File: src/rtl/mips_multi_cycle.sv
// Multi-cycle MIPS subset core sharing one memory port for fetch, load and store.
// Stops in HALT on any illegal opcode or funct until reset.
module mips_multi_cycle #(
    parameter logic [31:0] RESET_PC = 32'h0000_0000,
    parameter int unsigned CNT_W    = 32,
    parameter int unsigned NUM_REGS = 32
) (
    input  logic             clk,
    input  logic             reset,
    output logic             mem_req,
    output logic             mem_we,
    output logic [31:0]      mem_addr,
    output logic [31:0]      mem_wdata,
    input  logic [31:0]      mem_rdata,
    input  logic             mem_ready,
    output logic [31:0]      pc,
    output logic [2:0]       state,
    output logic [CNT_W-1:0] instret,
    output logic             halted,
    input  logic [4:0]       dbg_addr,
    output logic [31:0]      dbg_data
);

    localparam int unsigned RegAw = $clog2(NUM_REGS);

    typedef enum logic [2:0] {
        StFetch  = 3'd0,
        StDecode = 3'd1,
        StExec   = 3'd2,
        StMem    = 3'd3,
        StWb     = 3'd4,
        StHalt   = 3'd5
    } state_e;

    localparam logic [5:0] OpRtype = 6'h00;
    localparam logic [5:0] OpJ     = 6'h02;
    localparam logic [5:0] OpBeq   = 6'h04;
    localparam logic [5:0] OpAddi  = 6'h08;
    localparam logic [5:0] OpLw    = 6'h23;
    localparam logic [5:0] OpSw    = 6'h2B;
    localparam logic [5:0] FnAdd   = 6'h20;
    localparam logic [5:0] FnSub   = 6'h22;
    localparam logic [5:0] FnAnd   = 6'h24;
    localparam logic [5:0] FnOr    = 6'h25;
    localparam logic [5:0] FnSlt   = 6'h2A;

    state_e           state_q, state_d;
    logic [31:0]      pc_q, pc_d;
    logic [31:0]      ir_q, ir_d;
    logic [31:0]      a_q, a_d;
    logic [31:0]      b_q, b_d;
    logic [31:0]      imm_q, imm_d;
    logic [31:0]      alu_q, alu_d;
    logic [31:0]      mdr_q, mdr_d;
    logic [CNT_W-1:0] instret_q, instret_d;
    logic [31:0]      regs_q [NUM_REGS];

    logic             rf_we;
    logic [RegAw-1:0] rf_waddr;
    logic [31:0]      rf_wdata;

    logic [5:0]       opcode, funct;
    logic [RegAw-1:0] rs, rt, rd, dbg_idx;
    logic [31:0]      rs_val, rt_val, alu_r;
    logic             op_legal;

    assign opcode  = ir_q[31:26];
    assign funct   = ir_q[5:0];
    assign rs      = ir_q[21 +: RegAw];
    assign rt      = ir_q[16 +: RegAw];
    assign rd      = ir_q[11 +: RegAw];
    assign dbg_idx = dbg_addr[RegAw-1:0];

    assign rs_val   = (rs == '0) ? 32'h0 : regs_q[rs];
    assign rt_val   = (rt == '0) ? 32'h0 : regs_q[rt];
    assign dbg_data = (dbg_idx == '0) ? 32'h0 : regs_q[dbg_idx];

    always_comb begin
        op_legal = 1'b0;
        case (opcode)
            OpRtype: op_legal = funct inside {FnAdd, FnSub, FnAnd, FnOr, FnSlt};
            OpJ, OpBeq, OpAddi, OpLw, OpSw: op_legal = 1'b1;
            default: op_legal = 1'b0;
        endcase
    end

    always_comb begin
        alu_r = 32'h0;
        case (funct)
            FnAdd:   alu_r = a_q + b_q;
            FnSub:   alu_r = a_q - b_q;
            FnAnd:   alu_r = a_q & b_q;
            FnOr:    alu_r = a_q | b_q;
            FnSlt:   alu_r = ($signed(a_q) < $signed(b_q)) ? 32'h1 : 32'h0;
            default: alu_r = 32'h0;
        endcase
    end

    always_comb begin
        state_d   = state_q;
        pc_d      = pc_q;
        ir_d      = ir_q;
        a_d       = a_q;
        b_d       = b_q;
        imm_d     = imm_q;
        alu_d     = alu_q;
        mdr_d     = mdr_q;
        instret_d = instret_q;
        rf_we     = 1'b0;
        rf_waddr  = '0;
        rf_wdata  = 32'h0;
        case (state_q)
            StFetch: begin
                if (mem_ready) begin
                    ir_d    = mem_rdata;
                    pc_d    = pc_q + 32'd4;
                    state_d = StDecode;
                end
            end
            StDecode: begin
                a_d     = rs_val;
                b_d     = rt_val;
                imm_d   = {{16{ir_q[15]}}, ir_q[15:0]};
                state_d = op_legal ? StExec : StHalt;
            end
            StExec: begin
                case (opcode)
                    OpRtype: begin
                        alu_d   = alu_r;
                        state_d = StWb;
                    end
                    OpAddi: begin
                        alu_d   = a_q + imm_q;
                        state_d = StWb;
                    end
                    OpLw, OpSw: begin
                        alu_d   = a_q + imm_q;
                        state_d = StMem;
                    end
                    OpBeq: begin
                        // pc_q already points past the branch
                        if (a_q == b_q) pc_d = pc_q + {imm_q[29:0], 2'b00};
                        instret_d = instret_q + CNT_W'(1);
                        state_d   = StFetch;
                    end
                    default: begin
                        pc_d      = {pc_q[31:28], ir_q[25:0], 2'b00};
                        instret_d = instret_q + CNT_W'(1);
                        state_d   = StFetch;
                    end
                endcase
            end
            StMem: begin
                if (mem_ready) begin
                    if (opcode == OpSw) begin
                        instret_d = instret_q + CNT_W'(1);
                        state_d   = StFetch;
                    end else begin
                        mdr_d   = mem_rdata;
                        state_d = StWb;
                    end
                end
            end
            StWb: begin
                if (opcode == OpLw) begin
                    rf_waddr = rt;
                    rf_wdata = mdr_q;
                end else if (opcode == OpAddi) begin
                    rf_waddr = rt;
                    rf_wdata = alu_q;
                end else begin
                    rf_waddr = rd;
                    rf_wdata = alu_q;
                end
                rf_we     = (rf_waddr != '0);
                instret_d = instret_q + CNT_W'(1);
                state_d   = StFetch;
            end
            default: state_d = StHalt;
        endcase
    end

    always_ff @(posedge clk or posedge reset) begin
        if (reset) begin
            state_q   <= StFetch;
            pc_q      <= RESET_PC;
            ir_q      <= 32'h0;
            a_q       <= 32'h0;
            b_q       <= 32'h0;
            imm_q     <= 32'h0;
            alu_q     <= 32'h0;
            mdr_q     <= 32'h0;
            instret_q <= '0;
        end else begin
            state_q   <= state_d;
            pc_q      <= pc_d;
            ir_q      <= ir_d;
            a_q       <= a_d;
            b_q       <= b_d;
            imm_q     <= imm_d;
            alu_q     <= alu_d;
            mdr_q     <= mdr_d;
            instret_q <= instret_d;
        end
    end

    always_ff @(posedge clk or posedge reset) begin
        if (reset) begin
            for (int i = 0; i < NUM_REGS; i++) regs_q[i] <= 32'h0;
        end else if (rf_we) begin
            regs_q[rf_waddr] <= rf_wdata;
        end
    end

    // Reset gates the request so the first fetch starts the cycle after release
    assign mem_req   = !reset && (state_q == StFetch || state_q == StMem);
    assign mem_we    = mem_req && (state_q == StMem) && (opcode == OpSw);
    assign mem_addr  = {((state_q == StMem) ? alu_q[31:2] : pc_q[31:2]), 2'b00};
    assign mem_wdata = b_q;
    assign pc        = pc_q;
    assign state     = state_q;
    assign instret   = instret_q;
    assign halted    = (state_q == StHalt);

endmodule

File: config.mk
export PLATFORM = ihp-sg13g2
export DESIGN_NAME = mips_multi_cycle
export DESIGN_NICKNAME = d
export VERILOG_FILES = /design/src/rtl/mips_multi_cycle.sv
export SDC_FILE = /design/constraint.sdc
export NUM_CORES = 2
export LEC_CHECK = 0
export ABC_CLOCK_PERIOD_IN_PS = 24400
export BUFFER_PORTS_ARGS = -buffer_cell sg13g2_buf_2
export CAP_MARGIN = 40
export CELL_PAD_IN_SITES_DETAIL_PLACEMENT = 1
export CELL_PAD_IN_SITES_GLOBAL_PLACEMENT = 2
export CORE_ASPECT_RATIO = 0.5
export CORE_UTILIZATION = 45
export CTS_CLUSTER_SIZE = 7
export DETAILED_ROUTE_END_ITERATION = 8
export GPL_TIMING_DRIVEN = 0
export PLACE_DENSITY = 0.83
export SYNTH_ARGS = -nofsm -noshare
export SYNTH_HDL_FRONTEND = slang
export SYNTH_SLANG_ARGS = --single-unit
File: constraint.sdc
create_clock -name clk -period 24.4 [get_ports clk]
set_input_delay 0 -clock clk [delete_from_list [all_inputs] [get_ports clk]]
set_output_delay 0 -clock clk [all_outputs]
set_load 0.01 [all_outputs]
==> results.md <==
* Routed WL at roughly 550000 um
* Hold_sp: mem_rdata[4]
* Pin count of the biggest net entering global routing at 9
* Count leader, synth: buf_1
* Synth warn at 1
* Share of post-route cells with drive strength above 1 at 0.0759
* Slew headroom at 0.647
* Via-per-instance ratio at roughly 7.6
* Die Area at roughly 380000 um2
* Share of the synthesized area in the top cell type at 0.404
* Yosys top cell by area: dfrbpq_1
* Placed inst area at roughly 160000 um2
* Metal4 Track Usage GR at 0.0180
* Crit-path max FO at 8
* DRC viols at 0
* Initial DRC Count at about 6600
* # IOs at 206
* TritonCTS Buffers at ~220
* R2R setup slack at approximately 20 ns
* Routing usage on Metal2 at 0.382
* H-tree depth at 5
* Synth Area per Inst at 18.1 um2
* Die width at between 800 and 900 um
* First drt pass iteration count at 6
* Pre-CTS setup slack at between 20 and 25 ns
* Clk pin slew, worst setup/hold paths at around 0.020 ns
* Most used flip-flop cell after synthesis: dfrbpq_1
* Fin area at approximately 170000 um2
* Sequential power share at 0.374
* Seq/Total Area, Yosys at 0.404
* Most used routing layer: Metal2
* Die H at ~440 um
* CP Capture Type: flop
* Number of synthesized register bits at 1233
* Skew-Pair Late Insertion Delay at around 0.42 ns
* CTS Buffer Depth at 4
* Crit-path cells: buf_1 > buf_1 > buf_1 > buf_1 > buf_1 > buf_1 > mux4_1 > mux4_1 > mux2_1 > a22oi_1 > inv_1
* Power density cells at between 40 and 50 nW/um2
* Number of library cell types mapped by synthesis at 39
* CP most frequent cell: buf_1
* RSZ-0062 raised after global routing: false
* Initial antenna violation count at 4
* Setup violators final at 0
* Port Buf Inserts at 195
* Antenna-violating nets left at 0
* Most frequent cells after synthesis: buf_1 (1676), dfrbpq_1 (1233), nand2_1 (1112), o21ai_1 (1105), mux4_1 (864)
* Crit path arrival time at 4.13 ns
* CORE AREA at ~330000 um2
* Layout overhead on the synthesized area at 13.0%
* Metal3 Resource Use GR at 0.312
* Critical path class: reg2reg
* Gate Count Post-Synth at approximately 8200
* Hold Slack at about 0.17 ns
* RePlAce Congestion at around 0.55
* Int Power at around 5700 uW
* Fin util at 0.513
* CP max stage delay at around 0.66 ns
* Worst r2r src: ir_q[18]
* Routed length per instance at ~57 um
* Taps Inserted at 0
* Clock Power Share at 0.271
* Nets at just under 10000
* Max-cap violation count at 0
* Least-Margin Pin Slew at between 0.8 and 0.9 ns
* Leading post-synthesis cells by cell area: dfrbpq_1 (40%), mux4_1 (22%), buf_1 (8.1%)
* Setup WS post-layout at roughly 20 ns
* Setup crit start: ir_q[18]
* Clock Skew at 0.0207 ns
* First-pass GRT wire length at approximately 730000 um
* GRT Overall Usage at 0.182
* Worst Hold Class: in2reg
* Fin. Hold Viols at 0
* Total grt overflow at 0
* Max-slew violation count at 0
* CP Launch Type: flop
* Max VDD drop at about 0.95 mV
* Root cell of the clock tree: buf_16
* Synth Cell Area at around 150000 um2
* HPWL after DPL at between 400000 and 500000 um
* Final min period at 3.84 ns
* Max-fanout violation count at 0
* Crit path max-delay family: buffers and inverters
* Status: finished, final reports clean
* Critical Path RT at 24.69 ns
* Vias in the first global route at 71800
* Sw Share at 0.273
* Power share of the combinational group at 0.355
* Clk sinks at 1233
* Total number of vias at between 70000 and 80000
* Slowest CP cell: buf_1
* Final Cycle Share at 0.157
* Switch Pwr at about 2200 uW
* Postcts setup bufs at 0
* Fmax at between 0.2 and 0.3 GHz
* Row count at approximately 110
* CP Buf/Inv Count at 7
* Starting Density at 0.454
* Pleak at 10.3 uW
* CTS tree: done
power groups by stage:
stage	sequential (uW)	clock (uW)	combinational, uW
floorplan	3150	0	1850
global placement	3250	0	2600
detailed placement	2980	0	2720
CTS	2950	2100	2730
global route	2960	2180	2850
finish	2950	2140	2800
per-stage QoR:
stage / total power (uW) / TNS [ns] / std cells
3_5_place_dp: 5700 / 0 / 9328
4_1_cts: 7780 / 0 / 9596
2_1_floorplan: 5000 / 0 / 8249
3_3_place_gp: 5860 / -7722.94 / 8444
6_report: 7890 / 0 / 9599
5_1_grt: 7990 / 0 / 9596
layer usage:
metal,share of wire,wire length [um],up-vias
Metal1,-,-,32900
Metal3,0.47,261000,3673
Metal5,0.032,17700,-
Metal4,0.073,40400,290
Metal2,0.42,233000,36200
worst register-to-register path, stage by stage, from the launching register on:
cell and delay [ns]:
dfrbpq_1 0.17, buf_1 0.21, buf_1 0.26, buf_1 0.32, buf_1 0.66, buf_1 0.49, buf_1 0.62, mux4_1 0.28
mux4_1 0.32, mux2_1 0.25, a22oi_1 0.11, inv_1 0.05
cell type report:
| class | count | area [um2] |
|---|---|---|
| repair buffers | 1112 | 8720 |
| flip-flops and latches | 1233 | 60400 |
| clock inverters | 1 | 5.44 |
| diodes | 3 | 16.3 |
| multi-input cells | 4787 | 72600 |
| inverters | 263 | 1430 |
| fillers | 20800 | 161000 |
| clock buffers | 234 | 10600 |
| tie cells | 4 | 29.0 |
| plain buffers | 1962 | 15100 |
state kept, by name, indices dropped and copies added (netlist names):
signal,flops
alu_q,32
mem_wdata,32
mdr_q,32
imm_q,16
a_q,32
state,3
instret,32
regs_q,992
pc,30
ir_q,32
layout by cell type, fill, tap and decap left out, types with 19 or more instances in the layout:
cell type         n
a21o_1           35
buf_4            25
buf_16          235
nand2b_1         54
or2_1            31
inv_1           264
o21ai_1        1105
buf_2           444
nor2_1          170
buf_1          2560
a221oi_1         61
mux4_1          864
nor2b_1          37
and2_1           80
a21oi_1         130
a22oi_1         210
mux2_1          472
nand2_1        1112
dlygate4sd3_1    33
nand3_1          78
nor4_1           35
xor2_1           51
or3_1            19
xnor2_1         107
dfrbpq_1       1233
nor3_1           64
path summary, 6_finish.rpt:
path                                      to  cells after the start
min in group asynchronous          alu_q[21]                      4
worst max-delay path            mem_wdata[4]                     11
worst max register to register  mem_wdata[4]                     11
worst min-delay path                 ir_q[4]                      3
worst min register to register    instret[0]                      1
max in group asynchronous        regs_q[285]                      8
timing repair:
| action | CTS | global route |
|---|---|---|
| hold buffers | 33 | 0 |
| resized for setup | 0 | 0 |
| hold endpoints to repair | 68 | 0 |
logic make-up after synthesis:
kind of cell | after synthesis | share of synthesized area
buf+inv | 2225 | 0.111
simple gates | 1749 | 0.0933
compound gates | 1544 | 0.0994
mux | 1336 | 0.277
flops | 1233 | 0.404
xor+xnor | 158 | 0.0153
other cells | 1 | 0.0000485
(Power assumes the default switching activity.)
